**config.mk**
```make
export PLATFORM = asap7
export DESIGN_NAME = music_score_player_flat
export DESIGN_NICKNAME = d
export VERILOG_FILES = /design/src/rtl/music_score_player_if.sv /design/src/rtl/music_score_player.sv /design/src/flat_wrapper.sv
export SDC_FILE = /design/constraint.sdc
export NUM_CORES = 1
export LEC_CHECK = 0
export ABC_CLOCK_PERIOD_IN_PS = 890
export BUFFER_PORTS_ARGS = -buffer_cell BUFx4_ASAP7_75t_R
export CORE_MARGIN = 0.75
export CORE_UTILIZATION = 62
export CORNER = TC
export DETAILED_ROUTE_END_ITERATION = 10
export PLACE_DENSITY = 0.87
export SETUP_SLACK_MARGIN = 2.0
export SYNTH_ARGS = -nofsm -noshare
export SYNTH_HDL_FRONTEND = slang
export SYNTH_SLANG_ARGS = --single-unit
export TNS_END_PERCENT = 100
```
**constraint.sdc**
```tcl
# times in ps, capacitances in fF
create_clock -name i_clk -period 890 [get_ports i_clk]
set_input_delay 44.5 -clock i_clk [delete_from_list [all_inputs] [get_ports i_clk]]
set_output_delay 44.5 -clock i_clk [all_outputs]
set_load 0.5 [all_outputs]
```
**src/rtl/music_score_player_if.sv**
```systemverilog
// Score RAM port: the player (master) drives address, direction and write data;
// the RAM (slave) returns registered key/time one clock after the read address.
interface music_score_player_if #(
  parameter int DataLength  = 4,
  parameter int AddressBits = 5
);
  logic                   read_or_write;
  logic [AddressBits-1:0] address;
  logic [DataLength-1:0]  key_input;
  logic [DataLength-1:0]  time_input;
  logic [DataLength-1:0]  key_output;
  logic [DataLength-1:0]  time_output;

  modport master (
    output read_or_write, address, key_input, time_input,
    input  key_output, time_output
  );

  modport slave (
    input  read_or_write, address, key_input, time_input,
    output key_output, time_output
  );
endinterface

```
**src/rtl/music_score_player.sv**
```systemverilog
// Score sequencer: fetches (key,time) entries in address order and holds each key for
// time*TicksPerUnit clocks; 2-clock inter-note gap; host writes pass through only in IDLE.
module music_score_player #(
  parameter int DataLength   = 4,
  parameter int AddressBits  = 5,
  parameter int ScoreLength  = 3,
  parameter int TicksPerUnit = 25000000
) (
  input  logic                   i_clk,
  input  logic                   i_reset,
  input  logic                   i_start,
  input  logic                   i_stop,
  input  logic                   i_loop,
  input  logic                   i_host_write,
  input  logic [AddressBits-1:0] i_host_address,
  input  logic [DataLength-1:0]  i_host_key,
  input  logic [DataLength-1:0]  i_host_time,
  music_score_player_if.master   ram,
  output logic [DataLength-1:0]  o_current_key,
  output logic                   o_note_valid,
  output logic                   o_note_strobe,
  output logic                   o_playing,
  output logic                   o_done
);

  localparam int TW = $clog2(TicksPerUnit);
  localparam logic [TW-1:0]          TICK_LAST = TW'(TicksPerUnit - 1);
  localparam logic [AddressBits-1:0] ADDR_LAST = AddressBits'(ScoreLength - 1);

  typedef enum logic [1:0] {S_IDLE, S_FETCH, S_WAIT, S_PLAY} state_t;

  state_t                 r_state, w_state_nxt;
  logic [AddressBits-1:0] r_address, w_address_nxt;
  logic [DataLength-1:0]  r_current_key, w_key_nxt;
  logic [DataLength-1:0]  r_time, w_time_nxt;
  logic [DataLength-1:0]  r_unit, w_unit_nxt;
  logic [TW-1:0]          r_tick, w_tick_nxt;
  logic                   r_done, w_done_nxt;
  logic                   w_end_score;
  logic                   w_host_wr;

  always_ff @(posedge i_clk) begin
    if (i_reset) begin
      r_state       <= S_IDLE;
      r_address     <= '0;
      r_current_key <= '0;
      r_time        <= '0;
      r_unit        <= '0;
      r_tick        <= '0;
      r_done        <= 1'b0;
    end else begin
      r_state       <= w_state_nxt;
      r_address     <= w_address_nxt;
      r_current_key <= w_key_nxt;
      r_time        <= w_time_nxt;
      r_unit        <= w_unit_nxt;
      r_tick        <= w_tick_nxt;
      r_done        <= w_done_nxt;
    end
  end

  always_comb begin
    w_state_nxt   = r_state;
    w_address_nxt = r_address;
    w_key_nxt     = r_current_key;
    w_time_nxt    = r_time;
    w_unit_nxt    = r_unit;
    w_tick_nxt    = r_tick;
    w_done_nxt    = 1'b0;
    w_end_score   = 1'b0;

    case (r_state)
      S_IDLE: begin
        if (i_start && !i_stop) begin
          w_state_nxt   = S_FETCH;
          w_address_nxt = '0;
        end
      end
      S_FETCH: w_state_nxt = S_WAIT;
      S_WAIT: begin
        // A zero duration marks the end of the score.
        if (ram.time_output == '0) begin
          w_end_score = 1'b1;
        end else begin
          w_key_nxt   = ram.key_output;
          w_time_nxt  = ram.time_output;
          w_tick_nxt  = '0;
          w_unit_nxt  = DataLength'(1);
          w_state_nxt = S_PLAY;
        end
      end
      S_PLAY: begin
        if (r_tick == TICK_LAST) begin
          w_tick_nxt = '0;
          if (r_unit == r_time) begin
            if (r_address < ADDR_LAST) begin
              w_address_nxt = r_address + 1'b1;
              w_state_nxt   = S_FETCH;
            end else begin
              w_end_score = 1'b1;
            end
          end else begin
            w_unit_nxt = r_unit + 1'b1;
          end
        end else begin
          w_tick_nxt = r_tick + 1'b1;
        end
      end
      default: w_state_nxt = S_IDLE;
    endcase

    if (w_end_score) begin
      w_address_nxt = '0;
      if (i_loop) begin
        w_state_nxt = S_FETCH;
      end else begin
        w_state_nxt = S_IDLE;
        w_done_nxt  = 1'b1;
      end
    end

    // Stop overrides everything, including a note end in the same cycle.
    if (i_stop && (r_state != S_IDLE)) begin
      w_state_nxt   = S_IDLE;
      w_address_nxt = '0;
      w_done_nxt    = 1'b0;
    end
  end

  assign w_host_wr = (r_state == S_IDLE) && i_host_write && !i_reset;

  assign ram.read_or_write = !w_host_wr;
  assign ram.address       = w_host_wr ? i_host_address : r_address;
  assign ram.key_input     = w_host_wr ? i_host_key : '0;
  assign ram.time_input    = w_host_wr ? i_host_time : '0;

  assign o_current_key = r_current_key;
  assign o_note_valid  = (r_state == S_PLAY);
  assign o_note_strobe = (r_state == S_PLAY) && (r_tick == '0) && (r_unit == DataLength'(1));
  assign o_playing     = (r_state != S_IDLE);
  assign o_done        = r_done;

endmodule

```
**src/flat_wrapper.sv**
```systemverilog
// flat-port wrapper written by rule: the top's interface ports become plain ports
module music_score_player_flat 
#(
  parameter int DataLength   = 4,
  parameter int AddressBits  = 5,
  parameter int ScoreLength  = 3,
  parameter int TicksPerUnit = 25000000
)
  (i_clk, i_reset, i_start, i_stop, i_loop, i_host_write, i_host_address, i_host_key, i_host_time, o_current_key, o_note_valid, o_note_strobe, o_playing, o_done, ram_read_or_write, ram_address, ram_key_input, ram_time_input, ram_key_output, ram_time_output);
  music_score_player_if #(.DataLength(DataLength), .AddressBits(AddressBits)) ram_i ();
  input  logic i_clk;
  input  logic i_reset;
  input  logic i_start;
  input  logic i_stop;
  input  logic i_loop;
  input  logic i_host_write;
  input  logic [AddressBits-1:0] i_host_address;
  input  logic [DataLength-1:0] i_host_key;
  input  logic [DataLength-1:0] i_host_time;
  output logic [DataLength-1:0] o_current_key;
  output logic o_note_valid;
  output logic o_note_strobe;
  output logic o_playing;
  output logic o_done;
  output wire logic [$bits(ram_i.read_or_write)-1:0] ram_read_or_write;
  output wire logic [$bits(ram_i.address)-1:0] ram_address;
  output wire logic [$bits(ram_i.key_input)-1:0] ram_key_input;
  output wire logic [$bits(ram_i.time_input)-1:0] ram_time_input;
  input wire logic [$bits(ram_i.key_output)-1:0] ram_key_output;
  input wire logic [$bits(ram_i.time_output)-1:0] ram_time_output;
  assign ram_read_or_write = ram_i.read_or_write;
  assign ram_address = ram_i.address;
  assign ram_key_input = ram_i.key_input;
  assign ram_time_input = ram_i.time_input;
  assign ram_i.key_output = ram_key_output;
  assign ram_i.time_output = ram_time_output;
  music_score_player #(.DataLength(DataLength), .AddressBits(AddressBits), .ScoreLength(ScoreLength), .TicksPerUnit(TicksPerUnit)) u_core (.i_clk(i_clk), .i_reset(i_reset), .i_start(i_start), .i_stop(i_stop), .i_loop(i_loop), .i_host_write(i_host_write), .i_host_address(i_host_address), .i_host_key(i_host_key), .i_host_time(i_host_time), .ram(ram_i), .o_current_key(o_current_key), .o_note_valid(o_note_valid), .o_note_strobe(o_note_strobe), .o_playing(o_playing), .o_done(o_done));
endmodule
```
**asap7_excerpts/config.mk**
```make
# Excerpt of asap7/config.mk
# A value set with ?= is a default, which the design's own settings replace.
export DONT_USE_CELLS          = *x1p*_ASAP7* *xp*_ASAP7*
export DONT_USE_CELLS          += SDF* ICG*
export MIN_ROUTING_LAYER       ?= M2
export MIN_CLK_ROUTING_LAYER   ?= M4
export MAX_ROUTING_LAYER       ?= M7
```
**asap7_excerpts/tech.lef**
```lef
# Excerpt of asap7/lef/asap7_tech_1x_201209.lef
LAYER M1
  TYPE ROUTING ;
  DIRECTION VERTICAL ;
  PITCH 0.036 ;
  WIDTH 0.018 ;
END M1
LAYER M2
  TYPE ROUTING ;
  DIRECTION HORIZONTAL ;
  WIDTH 0.018 ;
  PITCH 0.045 0.036 ;
END M2
LAYER M3
  TYPE ROUTING ;
  DIRECTION VERTICAL ;
  PITCH 0.036 ;
  WIDTH 0.018 ;
END M3
LAYER M4
  TYPE ROUTING ;
  DIRECTION HORIZONTAL ;
  PITCH 0.048 ;
  WIDTH 0.024 ;
END M4
LAYER M5
  TYPE ROUTING ;
  DIRECTION VERTICAL ;
  PITCH 0.048 ;
  WIDTH 0.024 ;
END M5
LAYER M6
  TYPE ROUTING ;
  DIRECTION HORIZONTAL ;
  PITCH 0.064 ;
  WIDTH 0.032 ;
END M6
LAYER M7
  TYPE ROUTING ;
  DIRECTION VERTICAL ;
  PITCH 0.064 ;
  WIDTH 0.032 ;
  TYPE ROUTING ;
  DIRECTION VERTICAL ;
END M7
# Excerpt of asap7/lef/asap7sc7p5t_28_R_1x_220121a.lef
SITE asap7sc7p5t
  CLASS CORE ;
  SIZE 0.054 BY 0.270 ;
END asap7sc7p5t
```
**asap7_excerpts/setRC.tcl**
```tcl
# Excerpt of asap7/setRC.tcl
# Resistance in kohm and capacitance in fF, per um of wire. Final timing uses extracted values instead.
set_layer_rc -layer M2 -resistance 4.62311E-02 -capacitance 1.84542E-01
set_layer_rc -layer M3 -resistance 3.63251E-02 -capacitance 1.53955E-01
set_layer_rc -layer M4 -resistance 2.03083E-02 -capacitance 1.89434E-01
set_layer_rc -layer M5 -resistance 1.93005E-02 -capacitance 1.71593E-01
set_layer_rc -layer M6 -resistance 1.18619E-02 -capacitance 1.76146E-01
set_layer_rc -layer M7 -resistance 1.25311E-02 -capacitance 1.47030E-01
set_wire_rc -signal -resistance 3.23151E-02 -capacitance 1.73323E-01
set_wire_rc -clock -resistance 5.13971E-02 -capacitance 1.44549E-01
```
**asap7_excerpts/cells.lib**
```liberty
/* Excerpt of the cell library that the flow read, with its values unchanged. Cells: for some kinds
   of gate, the type with the most total area after synthesis (run 1). It also covers part of the
   worst setup path after synthesis (run 1). Delay tables are given for some arcs of that path, cut
   to the rows and columns near its slews and loads. Of an arc's conditions, only those that set its
   delay on the path are kept. All files have the units and conditions of the first. Other cells,
   attributes and tables are omitted. */
/* asap7/lib/NLDM/asap7sc7p5t_AO_RVT_TT_nldm_211120.lib.gz */
library (asap7sc7p5t_AO_RVT_TT_nldm_211120) {
  delay_model : table_lookup;
  capacitive_load_unit (1,ff);
  leakage_power_unit : "1pW";
  time_unit : "1ps";
  voltage_unit : "1V";
  nom_temperature : 25;
  nom_voltage : 0.7;
  operating_conditions (PVT_0P7V_25C) {
    process : 1;
    temperature : 25;
    voltage : 0.7;
  }
  cell (AO21x1_ASAP7_75t_R) {
    area : 0.08748;
    leakage_power () {
      value : 121.333;
    }
    pin (Y) {
      direction : output;
      function : "(A1 * A2) + (B)";
    }
    pin (A1) {
      direction : input;
      capacitance : 0.556025;
    }
    pin (A2) {
      direction : input;
      capacitance : 0.57002;
    }
    pin (B) {
      direction : input;
      capacitance : 0.570737;
    }
  }
}
/* asap7/lib/NLDM/asap7sc7p5t_INVBUF_RVT_TT_nldm_220122.lib.gz */
library (asap7sc7p5t_INVBUF_RVT_TT_nldm_211120) {
  lu_table_template (delay_template_7x7_x1) {
    variable_1 : input_net_transition;
    variable_2 : total_output_net_capacitance;
  }
  cell (BUFx3_ASAP7_75t_R) {
    area : 0.08748;
    pin (Y) {
      direction : output;
      function : "A";
      timing () {
        related_pin : "A";
        timing_sense : positive_unate;
        timing_type : combinational;
        cell_fall (delay_template_7x7_x1) {
          index_1 ("5, 10, 20");
          index_2 ("1.44, 2.88, 5.76");
          values ( \
            "16.6395, 18.8667, 22.6254", \
            "18.3329, 20.5664, 24.3236", \
            "22.0225, 24.2364, 27.9728" \
          );
        }
      }
    }
    pin (A) {
      direction : input;
      capacitance : 0.62959;
    }
  }
}
/* asap7/lib/NLDM/asap7sc7p5t_SEQ_RVT_TT_nldm_220123.lib */
library (asap7sc7p5t_SEQ_RVT_TT_nldm_220123) {
  lu_table_template (delay_template_7x7) {
    variable_1 : input_net_transition;
    variable_2 : total_output_net_capacitance;
  }
  cell (DFFHQNx1_ASAP7_75t_R) {
    area : 0.2916;
    leakage_power () {
      value : 229.737;
    }
    pin (QN) {
      direction : output;
      function : "IQN";
      timing () {
        related_pin : "CLK";
        timing_sense : non_unate;
        timing_type : rising_edge;
        cell_fall (delay_template_7x7) {
          index_1 ("5, 10, 20");
          index_2 ("2.88, 5.76, 11.52");
          values ( \
            "58.9449, 71.3712, 92.0028", \
            "60.6831, 73.1098, 93.7363", \
            "63.9543, 76.3841, 97.0178" \
          );
        }
      }
    }
    pin (CLK) {
      direction : input;
      capacitance : 0.474736;
    }
    pin (D) {
      direction : input;
      capacitance : 0.558822;
    }
    ff (IQN,IQNN) {
      clocked_on : "CLK";
      next_state : "!D";
    }
  }
}
/* asap7/lib/NLDM/asap7sc7p5t_SIMPLE_RVT_TT_nldm_211120.lib.gz */
library (asap7sc7p5t_SIMPLE_RVT_TT_nldm_211120) {
  lu_table_template (delay_template_7x7_x1) {
    variable_1 : input_net_transition;
    variable_2 : total_output_net_capacitance;
  }
  cell (AND2x2_ASAP7_75t_R) {
    area : 0.08748;
    leakage_power () {
      value : 149.786;
    }
    pin (Y) {
      direction : output;
      function : "(A * B)";
      timing () {
        related_pin : "B";
        timing_sense : positive_unate;
        timing_type : combinational;
        cell_rise (delay_template_7x7_x1) {
          index_1 ("5, 10");
          index_2 ("1.44, 2.88");
          values ( \
            "19.3874, 22.9997", \
            "21.042, 24.6474" \
          );
        }
      }
    }
    pin (A) {
      direction : input;
      capacitance : 0.483326;
    }
    pin (B) {
      direction : input;
      capacitance : 0.526322;
    }
  }
  cell (OR3x1_ASAP7_75t_R) {
    area : 0.08748;
    leakage_power () {
      value : 98.7865;
    }
    pin (Y) {
      direction : output;
      function : "(A) + (B) + (C)";
    }
    pin (A) {
      direction : input;
      capacitance : 0.591509;
    }
    pin (B) {
      direction : input;
      capacitance : 0.553062;
    }
    pin (C) {
      direction : input;
      capacitance : 0.553348;
    }
  }
  cell (OR5x1_ASAP7_75t_R) {
    area : 0.11664;
    pin (Y) {
      direction : output;
      function : "(A) + (B) + (C) + (D) + (E)";
      timing () {
        related_pin : "D";
        timing_sense : positive_unate;
        timing_type : combinational;
        cell_fall (delay_template_7x7_x1) {
          index_1 ("10, 20, 40, 80, 160");
          index_2 ("0.72, 1.44, 2.88");
          values ( \
            "45.8259, 50.3696, 57.6235", \
            "47.8468, 52.3726, 59.6515", \
            "51.3961, 55.9351, 63.1926", \
            "56.8545, 61.5112, 68.937", \
            "64.6444, 69.4907, 77.1637" \
          );
        }
      }
    }
    pin (A) {
      direction : input;
      capacitance : 0.516661;
    }
    pin (B) {
      direction : input;
      capacitance : 0.469667;
    }
    pin (C) {
      direction : input;
      capacitance : 0.468006;
    }
    pin (D) {
      direction : input;
      capacitance : 0.468636;
    }
    pin (E) {
      direction : input;
      capacitance : 0.505944;
    }
  }
  cell (XOR2x2_ASAP7_75t_R) {
    area : 0.16038;
    pin (Y) {
      direction : output;
      function : "(A * !B) + (!A * B)";
      timing () {
        related_pin : "B";
        timing_sense : negative_unate;
        timing_type : combinational;
        when : "A";
        cell_rise (delay_template_7x7_x1) {
          index_1 ("20, 40");
          index_2 ("1.44, 2.88");
          values ( \
            "37.7394, 41.5295", \
            "43.6157, 47.4716" \
          );
        }
      }
    }
    pin (A) {
      direction : input;
      capacitance : 0.920837;
    }
    pin (B) {
      direction : input;
      capacitance : 0.972031;
    }
  }
}
```
# After elaboration in Yosys (flattened, before gate mapping)
# Index checks and enable logic that the tools add are counted.
# totals
input_bits	27
mem_count	0
word_cells	82
output_inout_bits	22
rom_bits	0
ff_bits	45
ram_bits	0
latch_bits	0
# classes
eq_ne	17
muxes	29
n_addsub	3
n_mul	0
shifts	0
div	0
n_reduce_logical	23
magnitude_cmp	1
n_bitwise	2
# op_table
operator	count
$mux W25	2
$pmux W25 S2	1
$add A25 B1 Y25 const B	1
$eq A25 B25 Y1 const B	1
$logic_not A25 Y1	1
$mux W5	5
$mux W4	5
$mux W2	6
$ne A3 B1 Y1 const B	4
$pmux W5 S2	1
$reduce_and A5 Y1	2
$ne A2 B1 Y1 const B	4
$pmux W2 S4	1
$pmux W4 S2	1
$logic_and A1 B1 Y1	6
$mux W1	6
$reduce_bool A2 Y1	3
$reduce_or A3 Y1	2
$add A5 B1 Y5 const B	1
$lt A5 B2 Y1 const B	1
$add A4 B1 Y4 const B	1
$eq A2 B2 Y1 const B	2
$eq A4 B1 Y1 const B	1
$eq A4 B4 Y1	1
11 further kinds	16

# Logic depth before layout (Yosys ltp)
# Gate-level depths: netlist (run 1).
# logic_depth
ltp_word	7
mapped_depth	9
mapped_depth_nobuf	6

# Worst setup path after synthesis (run 1)
# OpenSTA, ideal clock, no wires.
# synth_timing
path_type	flip-flop to flip-flop
start	register u_core.r_tick[6]
end	register u_core.r_tick[14]
required_time_ps	872.8
path_stages_with_launch	7
slack_ps	568.3
arrival_ps	304.5
synth_period_minus_slack_ps	321.7
n_path_buf	1
setup_ps	17.2
cell_sequence	DFFHQNx1 -> OR5x1 -> OR5x1 -> BUFx3 -> OR5x1 -> XOR2x2 -> AND2x2
# synth_via
elab_chain_cells	3
word_cells_on_any_way	4
classes_between	1 x add/sub; 1 x eq/ne; 2 x mux
# synth_rtl
item	line_no	source
start, declared	music_score_player.sv:37	logic [TW-1:0] r_tick, w_tick_nxt;
start signal, assigned	music_score_player.sv:57	r_tick <= w_tick_nxt;
$add A25 B1 Y25 or $eq A25 B25 Y1 (tied branches)	music_score_player.sv:106, music_score_player.sv:93	
$mux W25 *	music_score_player.sv:93	if (r_tick == TICK_LAST) begin
$pmux W25 S2 *	music_score_player.sv:72	case (r_state)
# Mark *: on every way between the ends. The rest lies on a longest branch, timed or not.
# A chain may end at the register's enable or synchronous reset.

# Worst setup path in the final report (run 1)
# layout_timing
start	register u_core.r_state[0]
end	output o_note_strobe
# layout_via
elab_chain_cells	3
# layout_rtl
item	line_no	source
start, declared	music_score_player.sv:32	state_t r_state, w_state_nxt;
start signal, assigned	music_score_player.sv:52	r_state <= w_state_nxt;
$eq A2 B2 Y1	music_score_player.sv:139	assign o_note_strobe = (r_state == S_PLAY) && (r_tick == '0) && (r_unit == DataLength'(1));
$logic_and A1 B1 Y1 (2 in series)	music_score_player.sv:139	
end, declared	flat_wrapper.sv:22	output logic o_note_strobe;
# No other way between the ends.

# Use of the excerpt's cells after synthesis (run 1)
# synth_cells_by_type
cell_type	count	area_um2
DFFHQNx1	45	13.122
AO21x1	24	2.100
OR3x1	24	2.100
AND2x2	21	1.837
XOR2x2	7	1.123
OR5x1	9	1.050
BUFx3	2	0.175
types not in the excerpt (24)	186	17.423
all cells	318	38.929

# Worst setup path after synthesis (run 1), arc by arc
# OpenSTA, ideal clock, no wires.
# synth_path_start
path_type	flip-flop to flip-flop
launch_clk_at_ps	0.0
# synth_path_arcs
cell_type	arc	edge_in_out	input_slew_ps	load_cap_fF	arc_delay_ps	out_arrival_ps
DFFHQNx1	CLK->QN	rise->fall	0.0	4.53	64.3	64.3
OR5x1	D->Y	fall->fall	45.4	1.53	57.1	121.5
OR5x1	D->Y	fall->fall	22.4	0.63	47.7	169.2
BUFx3	A->Y	fall->fall	15.7	4.93	25.3	194.5
OR5x1	D->Y	fall->fall	15.7	2.02	54.4	248.9
XOR2x2	B->Y	fall->rise	25.8	0.53	37.0	286.0
AND2x2	B->Y	rise->rise	9.1	0.56	18.5	304.5
# synth_path_end
arrival_ps	304.5
required_time_ps	872.8
slack_ps	568.3

==> flow_summary.yaml, run 1 <==
clocking:
  htreeDepth: 2
  cts_setup_buffers: 0
  cts_sinks: 45
  clock_latency_ps: 57
  cts-resized-gates: 0
  cts_tree: "built"
  clkTransAtPathRegs_ps: 43
  hold_buffers: 0
  clock_path_buffers: 2
  cts_made_buffers: 5
  ctsRootBufferMaster: "BUFx2"
drt:
  wl_um: 766
  dr_total_vias: 2982
  wl_per_cell_um: 1.859
  first_pass_iters: 4
  ant_nets: 0
  avgViaCountPerCell: 7.238
  remaining_drc_errors: 0
  drt_iter0_markers: 53
floorplanning:
  start_util: 0.6306
  rows: 29
  die_h_um: 9.423
  die_w_um: 9.423
  core_um2: 61.73
  dieArea_um2: 88.79
  io-pin-count: 49
power:
  p_per_area_mw_per_mm2: 2397
  p_comb_frac: 0.154
  sequentialPowerShare: 0.578
  ir_drop_mv: 0.7333
  swShare: 0.2666
  p_leak_nw: 43.76
  p_sw_w: 0.00002844
  p_int_w: 0.00007820
  p_total_w: 0.0001067
  p_clk_frac: 0.268
flow_run:
  max_cap_violations: 0
timing:
  maxSlewViolCount: 0
  hold_violations: 0
  finClkSkew_ps: 5.794
  setup_violations: 0
  fin_setup_tns_ps: 0
  max_slew_margin: 0.5636
  fmax_ghz: 2.431
  rsz0062_at_grt: "false"
  fin_crit_ps: 411.3
  worst_slew_pin_slew_ps: 139.6
  period_share: 0.4621
setup_path:
  ff2ff_path_depth: 5
  arrival_ps: 367
  r2r_setup_slack_ps: 512
  startpoint_type: "register"
  critPathMaxStageDelay_ps: 89
  critical_path.endpoint_type: "output pin"
  cp_top_family: "simple AND/OR/NAND/NOR gates"
  path_common_cell: "AND4x1"
  crit_type: "reg -> out"
  required_ps: 846
  crit_chain: "OR2x2 > INVx2 > AND4x1 > AND4x1 > BUFx4"
  crit_path_top_delay_cell: "DFFHQNx1"
  r2r-start: "u_core.r_tick[6]$_SDFFE_PP0P_"
  rr_endpoint: "u_core.r_tick[14]$_SDFFE_PP0P_"
  worstPathMaxFanout: 19
  crit_buf_inv: 2
hold_path:
  hold_path.class: "in -> reg"
  hold_depth: 2
  hold_end: "u_core.r_tick[4]$_SDFFE_PP0P_"
  hold_path_startpoint: "i_reset"
yosys:
  async_flop_share: 0
  seq_area_frac_synth: 0.3371
  synth.ff_latch_count: 45
  yosysTopAreaCellShare: 0.3371
  synth_cell_types: 31
  syn_avg_cell_area_um2: 0.1224
  ys_warn_count: 1
  syn_inst: 318
  synth_ff_type: "DFFHQNx1"
  syn_nets: 345
  ys_top_cells_by_area: "DFFHQNx1 (34%), AO21x1 (5.4%), OR3x1 (5.4%)"
  synth_area_um2: 38.93
  yosys.area.top_type: "DFFHQNx1"
global_routing:
  grt_pass1_wl_um: 1236
  grt_pass1_vias: 2692
  grt_overflow_total: 0
  grt.total_usage: 0.1086
  grt_max_degree: 21
cells_and_area:
  syn_to_final_growth_pct: 14.31
  fin_nets: 380
  seq_area_um2: 13.12
  drive_gt1_frac: 0.3588
  num-fill-cells: 326
  n_antenna_cell: 0
  multi_input_area_um2: 22.76
  final_cell_mix: "BUFx4 (48), DFFHQNx1 (45), INVx1 (31)"
  utilization: 0.7208
  final_common_cell: "BUFx4"
placement:
  gp_congestion: 0.5309
  port_buffers: 48
  dpl.hpwl_um: 570.6
outcome:
  outcome: "complete, no violations"
-- worst reg2reg max path, stage delays in order (launching register included) --
cell and delay, ps:
DFFHQNx1 80, OR5x1 61, OR5x1 100, OR5x1 71, XOR2x2 39, AND2x2 19
-- through the flow --
step	hold slack [ps]	setup slack (ps)	cell area (um2)	cells
finish	10.37	478.7	44.50	412
global route	6.143	463.1	44.50	412
CTS	8.699	479.5	44.50	412
detailed placement	65.12	519.5	43.89	404
global placement	64.96	524.5	43.89	404
floorplan	58.00	568.3	38.93	318
-- power groups by stage --
| stage | combinational, W | clock [W] | sequential, W |
|---|---|---|---|
| final | 0.0000164 | 0.0000286 | 0.0000617 |
| after global routing | 0.0000171 | 0.0000302 | 0.0000618 |
| after CTS | 0.0000164 | 0.0000287 | 0.0000617 |
| after detailed placement | 0.0000164 | 0 | 0.0000645 |
| after global placement | 0.0000162 | 0 | 0.0000645 |
| after floorplan | 0.0000109 | 0 | 0.0000640 |
-- per-layer routing --
| layer | global-route usage | vias up | share of wire | wire length (um) |
|---|---|---|---|---|
| M7 | 0 | - | 0 | 0 |
| M6 | 0 | 0 | 0 | 0 |
| M5 | 0.02098 | 0 | 0.018 | 14 |
| M4 | 0.03358 | 17 | 0.12 | 92 |
| M3 | 0.2179 | 173 | 0.49 | 373 |
| M2 | 0.2522 | 1596 | 0.37 | 285 |
| M1 | - | 1196 | - | - |
-- layout make-up --
cell class,count,share of cell area
clock inverter,2,0.003932
tap,58,0.03801
sequential,45,0.2949
timing repair buffer,48,0.1101
multi-input combinational,221,0.5115
inverter,32,0.03178
clock buffer,6,0.009830
-- worst max path at each step --
stage / slack [ps] / depth (start not counted) / from / endpoint
final: 479 / 5 / u_core.r_state[0]$_SDFFE_PP0P_ / o_note_strobe
after detailed placement: 519 / 5 / u_core.r_tick[6]$_SDFFE_PP0P_ / u_core.r_tick[14]$_SDFFE_PP0P_
after global placement: 524 / 5 / u_core.r_tick[6]$_SDFFE_PP0P_ / u_core.r_tick[14]$_SDFFE_PP0P_
after floorplan: 568 / 6 / u_core.r_tick[6]$_SDFFE_PP0P_ / u_core.r_tick[14]$_SDFFE_PP0P_
after CTS: 480 / 5 / u_core.r_state[0]$_SDFFE_PP0P_ / o_note_strobe
after global routing: 463 / 5 / u_core.r_state[0]$_SDFFE_PP0P_ / o_note_strobe
-- flip-flops by register name, indices dropped and copies added (netlist names) --
register              flops
u_core.o_current_key      4
u_core.o_done             1
u_core.r_address          5
u_core.r_state            2
u_core.r_tick            25
u_core.r_time             4
u_core.r_unit             4
-- cell families after synthesis --
kind of cell	synth area share
xor+xnor	0.04532
buf+inv	0.07828
simple gates	0.3292
compound gates	0.2101
flops	0.3371
-- synth_stat cells, drive strengths merged, types with 2 or more instances --
cell and n:
AND2 21, AND3 14, AND4 12, AND5 2
AO21 24, AO32 2, AOI21 9, BUF 20
DFFHQN 45, INV 32, NAND2 18, NOR2 6
NOR3 2, OA21 8, OA211 15, OAI21 14
OR2 11, OR3 24, OR4 15, OR5 9
XNOR2 4, XOR2 7
Power figures use the tool's default switching activity.
==> run 2: changes to the inputs <==
- ABC_CLOCK_PERIOD_IN_PS: 890 -> 390
- CORE_UTILIZATION: 62 -> 57
- PLACE_DENSITY: 0.87 -> 0.82
- clock period: 890 -> 390 ps (I/O delays scaled with it)
==> flow_summary.yaml, run 2 (synthesized netlist as in run 1, its figures left out) <==
setup_path:
  critical_path.endpoint_type: "register"
  path_common_cell: "OR5x1"
  crit_path_top_delay_cell: "OR5x1"
  worstPathMaxFanout: 12
  crit_type: "reg -> reg"
  startpoint_type: "register"
  required_ps: 432
  critPathMaxStageDelay_ps: 85
  arrival_ps: 403
  crit_chain: "OR5x1 > OR5x1 > BUFx3 > OR3x1 > OR4x1 > AOI21x1"
cells_and_area:
  fin_nets: 403
  final_cell_mix: "BUFx4 (48), DFFHQNx1 (45), INVx1 (31)"
  fin_cells: 437
  final_common_cell: "BUFx4"
  n_antenna_cell: 0
  largest_reg_flops: 25
  syn_to_final_growth_pct: 20.41
  drive_gt1_frac: 0.3979
  reg_top3: "u_core.r_tick (25), u_core.r_address (5)"
  largest_register: "u_core.r_tick"
placement:
  dpl.hpwl_um: 589.9
  port_buffers: 48
  gp_congestion: 0.5383
  dp_cells: 415
clocking:
  ctsRootBufferMaster: "BUFx2"
  clkTransAtPathRegs_ps: 47
  htreeDepth: 2
  cts_tree: "built"
  cts_sinks: 45
  cts-resized-gates: 0
  clock_latency_ps: 58
  cts_made_buffers: 5
  clock_path_buffers: 2
drt:
  ant_nets: 0
  first_pass_iters: 3
  wl_per_cell_um: 1.822
  drt_iter0_markers: 59
  wl_m4_um: 93
  remaining_drc_errors: 0
  wl_um: 796
  dr_total_vias: 3138
  avgViaCountPerCell: 7.181
  wl_m2_um: 299
  route.m3.wl_um: 392
global_routing:
  grt_pass1_vias: 2844
  grt_pass1_wl_um: 1307
  grt_overflow_total: 0
  grt_max_degree: 20
  grt.total_usage: 0.1030
floorplanning:
  die_h_um: 9.764
  io-pin-count: 49
  start_util: 0.5855
  dieArea_um2: 95.34
  die_w_um: 9.764
  core_um2: 66.48
  rows: 30
power:
  ir_drop_mv: 1.865
  p_per_area_mw_per_mm2: 5988
  p_leak_nw: 47.35
timing:
  rsz0062_at_grt: "false"
  fin_crit_ps: 360.9
  maxSlewViolCount: 0
  period_share: 0.9253
  fmax_ghz: 2.771
  hold_violations: 0
  finClkSkew_ps: 6.610
  fin_setup_tns_ps: 0
  setup_violations: 0
  max_slew_margin: 0.5772
  worst_slew_pin_slew_ps: 135.3
flow_run:
  max_cap_violations: 0
outcome:
  outcome: "complete, no violations"
hold_path:
  hold_path.class: "in -> reg"
-- run 2: changes by cell type in the layout (fill, tap and decap cells not counted), sizes merged --
| cell | before | now |
|---|---|---|
| BUF | 54 | 78 |
| INV | 34 | 33 |
-- run 2: per-layer routing --
layer | part of all wire | GRT usage
M5 | 0.013 | 0.01500
M6 | 0 | 0
M3 | 0.49 | 0.2154
M7 | 0 | 0
M4 | 0.12 | 0.03166
M2 | 0.38 | 0.2340
-- run 2: cell type report --
| cell class | count | area, um2 |
|---|---|---|
| clock buffers | 7 | 1.006 |
| clock inverters | 1 | 0.1166 |
| fillers | 347 | 19.61 |
| inverters | 32 | 1.414 |
| multi-input cells | 221 | 22.76 |
| flip-flops and latches | 45 | 13.12 |
| well taps | 60 | 1.750 |
| repair buffers | 71 | 6.707 |
-- run 2: worst max-delay path: cells and delay by family, from the launching register on --
family,cells,cell delay [ps]
buffers and inverters,1,43
DFF,1,77
and+or+nand+nor,4,211
AOI/OAI and AO/OA,1,13
-- run 2: final timing paths --
path         slack, ps                              from  depth (start not counted)                              endpoint
max                 29     u_core.r_tick[1]$_SDFFE_PP0P_                          6        u_core.r_tick[23]$_SDFFE_PP0P_
min                  9                 ram_key_output[3]                          3  u_core.o_current_key[3]$_SDFFE_PP0P_
max reg2reg         29     u_core.r_tick[1]$_SDFFE_PP0P_                          6        u_core.r_tick[23]$_SDFFE_PP0P_
min reg2reg         62  u_core.r_address[4]$_SDFFE_PP0P_                          2      u_core.r_address[4]$_SDFFE_PP0P_
-- run 2: report_power, final --
| group | internal [W] | total, W | leakage (nW) | switching (W) |
|---|---|---|---|---|
| Clock | 0.0000510 | 0.0000995 | 1.52 | 0.0000484 |
| Sequential | 0.000138 | 0.000140 | 9.87 | 0.00000229 |
| Combinational | 0.0000241 | 0.0000407 | 36.0 | 0.0000166 |
| Total | 0.000213 | 0.000281 | 47.4 | 0.0000673 |
-- run 2: through the flow --
step	area (um2)	hold slack [ps]	setup slack, ps	utilization	total power, W
global placement	44.73	53.54	44.26	0.6728	0.0001847
detailed placement	44.73	54.05	36.87	0.6728	0.0001851
finish	46.87	9.099	29.12	0.7050	0.0002807
global route	46.87	6.248	20.23	0.7050	0.0002865
CTS	46.87	8.448	31.42	0.7050	0.0002816
floorplan	38.93	33.00	68.33	-	0.0001708
-- run 2: timing repair --
action / in CTS / in global routing
endpoints found under the hold margin: 19 / 0
setup buffers: 0 / 0
hold buffers: 14 / 0
endpoints found under the setup margin: 0 / 0
==> run 3: changes to the inputs <==
- ABC_AREA: default -> 1
- CORE_UTILIZATION: 57 -> 58
==> flow_summary.yaml, run 3 <==
placement:
  placed_area_um2: 50.33
  port_buffers: 48
  dpl.hpwl_um: 653.4
  gp_congestion: 0.5881
global_routing:
  grt_overflow_total: 0
  grt.total_usage: 0.09916
  grt_pass1_vias: 2973
  grt_max_degree: 22
  grt_pass1_wl_um: 1406
cells_and_area:
  reg_top3: "u_core.r_tick (25), u_core.r_address (5)"
  largest_register: "u_core.r_tick"
  fin_nets: 457
  finalInstanceArea_um2: 52.27
  drive_gt1_frac: 0.3132
  final_cell_mix: "NOR2x1 (55), NAND2x1 (52), BUFx4 (48)"
  final_common_cell: "NOR2x1"
  syn_to_final_growth_pct: 16.21
  largest_reg_flops: 25
  n_antenna_cell: 0
yosys:
  yosys.area.top_type: "DFFHQNx1"
  syn_inst: 382
  yosysTopAreaCellShare: 0.2917
  ys_top_cells_by_area: "DFFHQNx1 (29%), NOR2x1 (11%), NAND2x1 (10%)"
  yosysMostFrequentCell: "NOR2x1"
  synth_common_cells: "NOR2x1 (55), NAND2x1 (52), DFFHQNx1 (45)"
  ys_warn_count: 1
  syn_nets: 409
  syn_avg_cell_area_um2: 0.1177
  async_flop_share: 0
  synth_ff_type: "DFFHQNx1"
  synth.ff_latch_count: 45
  seq_area_frac_synth: 0.2917
  synth_cell_types: 32
  synth_area_um2: 44.98
setup_path:
  cp_top_family: "simple AND/OR/NAND/NOR gates"
  worstPathMaxFanout: 11
  rr_endpoint: "u_core.r_tick[20]$_SDFFE_PP0P_"
  ff2ff_path_depth: 7
  startpoint_type: "register"
  r2r_setup_slack_ps: 57
  arrival_ps: 340
  crit_type: "reg -> out"
  critical_path.endpoint_type: "output pin"
  critPathMaxStageDelay_ps: 87
  crit_path_top_delay_cell: "DFFHQNx1"
  required_ps: 371
  crit_buf_inv: 2
  crit_chain: "AND2x2 > INVx2 > OR3x1 > NAND2x1 > OA21x2 > BUFx4"
  r2r-start: "u_core.r_state[0]$_SDFFE_PP0P_"
timing:
  finClkSkew_ps: 5.145
  fin_crit_ps: 359.6
  fin_setup_tns_ps: 0
  worst_slew_pin_slew_ps: 144.7
  maxSlewViolCount: 0
  setup_violations: 0
  period_share: 0.9221
  rsz0062_at_grt: "false"
  whs_ps: 1.406
  fmax_ghz: 2.781
  max_slew_margin: 0.5477
  hold_violations: 0
power:
  p_per_area_mw_per_mm2: 7631
  p_leak_nw: 47.88
  ir_drop_mv: 3.762
flow_run:
  max_cap_violations: 0
clocking:
  cts-resized-gates: 0
  htreeDepth: 2
  cts_made_buffers: 5
  clock_path_buffers: 2
  clock_latency_ps: 57
  ctsRootBufferMaster: "BUFx2"
  clkTransAtPathRegs_ps: 43
  cts_sinks: 45
  cts_tree: "built"
drt:
  wl_per_cell_um: 1.715
  first_pass_iters: 4
  dr_total_vias: 3294
  remaining_drc_errors: 0
  avgViaCountPerCell: 6.655
  drt_iter0_markers: 37
  wl_um: 849
  ant_nets: 0
floorplanning:
  start_util: 0.5951
  core_um2: 75.58
  io-pin-count: 49
  rows: 32
  dieArea_um2: 106.2
  die_w_um: 10.31
  die_h_um: 10.31
hold_path:
  hold_path_startpoint: "i_stop"
  hold_end: "u_core.r_state[0]$_SDFFE_PP0P_"
  hold_depth: 4
  hold_path.class: "in -> reg"
outcome:
  outcome: "complete, no violations"
==> run 3: changes by cell type after synthesis, sizes merged, moves of 12 or more <==
| cell | previous run | this run |
|---|---|---|
| NAND2 | 18 | 54 |
| OR4 | 15 | 1 |
| OR3 | 24 | 10 |
| OA21 | 8 | 20 |
| NOR2 | 6 | 57 |
==> run 3: through the flow <==
step / worst slack [ps] / utilization / total power, W / instances
after detailed placement: 70.07 / 0.6659 / 0.0002972 / 477
final: 30.36 / 0.6916 / 0.0003989 / 495
after global placement: 76.05 / 0.6659 / 0.0002959 / 477
after CTS: 29.61 / 0.6906 / 0.0004002 / 494
after global routing: 13.80 / 0.6916 / 0.0004107 / 495
after floorplan: 115.0 / - / 0.0002686 / 382
==> run 3: how the worst max path moves through the flow <==
stage	startpoint	endpoint	slack (ps)	cells past startpoint
after global placement	u_core.r_state[0]$_SDFFE_PP0P_	u_core.r_tick[20]$_SDFFE_PP0P_	76	7
after CTS	u_core.r_state[1]$_SDFFE_PP0P_	ram_address[2]	30	6
final	u_core.r_state[1]$_SDFFE_PP0P_	ram_address[2]	30	6
after detailed placement	u_core.r_state[0]$_SDFFE_PP0P_	u_core.r_tick[20]$_SDFFE_PP0P_	70	7
after global routing	u_core.r_state[1]$_SDFFE_PP0P_	ram_address[2]	14	6
after floorplan	u_core.r_tick[0]$_SDFFE_PP0P_	u_core.r_address[0]$_SDFFE_PP0P_	115	7
==> run 3: worst reg2reg max path, delay by kind of cell, from the launching register on <==
| family | cells | stage delay (ps) |
|---|---|---|
| simple gates | 3 | 94 |
| buf+inv | 2 | 54 |
| compound gates | 2 | 88 |
| flops | 1 | 84 |
==> run 3: power breakdown <==
group / leakage, nW / internal [W] / switching, W
combinational: 36.3 / 0.0000624 / 0.0000647
sequential: 9.89 / 0.000153 / 0.0000120
clock: 1.67 / 0.0000599 / 0.0000466
total: 47.9 / 0.000275 / 0.000123
==> run 3: metal layers <==
layer,wire length (um),GRT usage,vias to the layer above,share of wire
M4,81,0.02397,33,0.095
M5,22,0.02148,0,0.026
M7,0,0,-,0
M3,391,0.1884,195,0.46
M6,0,0,0,0
M2,353,0.2469,1715,0.42
M1,-,-,1351,-
==> run 3: layout make-up <==
class	instances	area, um2
Clock buffer	8	1.210
Sequential cell	45	13.12
Timing Repair Buffer	61	5.890
Multi-Input combinational cell	276	28.33
Tap cell	64	1.866
Fill cell	415	23.31
Inverter	41	1.852
==> run 3: cell families after synthesis <==
family | after synthesis | share of synthesized area
flip-flops | 45 | 0.2917
XOR/XNOR | 10 | 0.03566
buffers and inverters | 61 | 0.07844
AND/OR/NAND/NOR | 186 | 0.3945
AO/OA/AOI/OAI | 80 | 0.1997
==> run 3: what timing repair did <==
item | 4_1_cts | 5_1_grt
hold buffers | 9 | 1
setup buffers | 0 | 0
hold endpoints to repair | 22 | 1
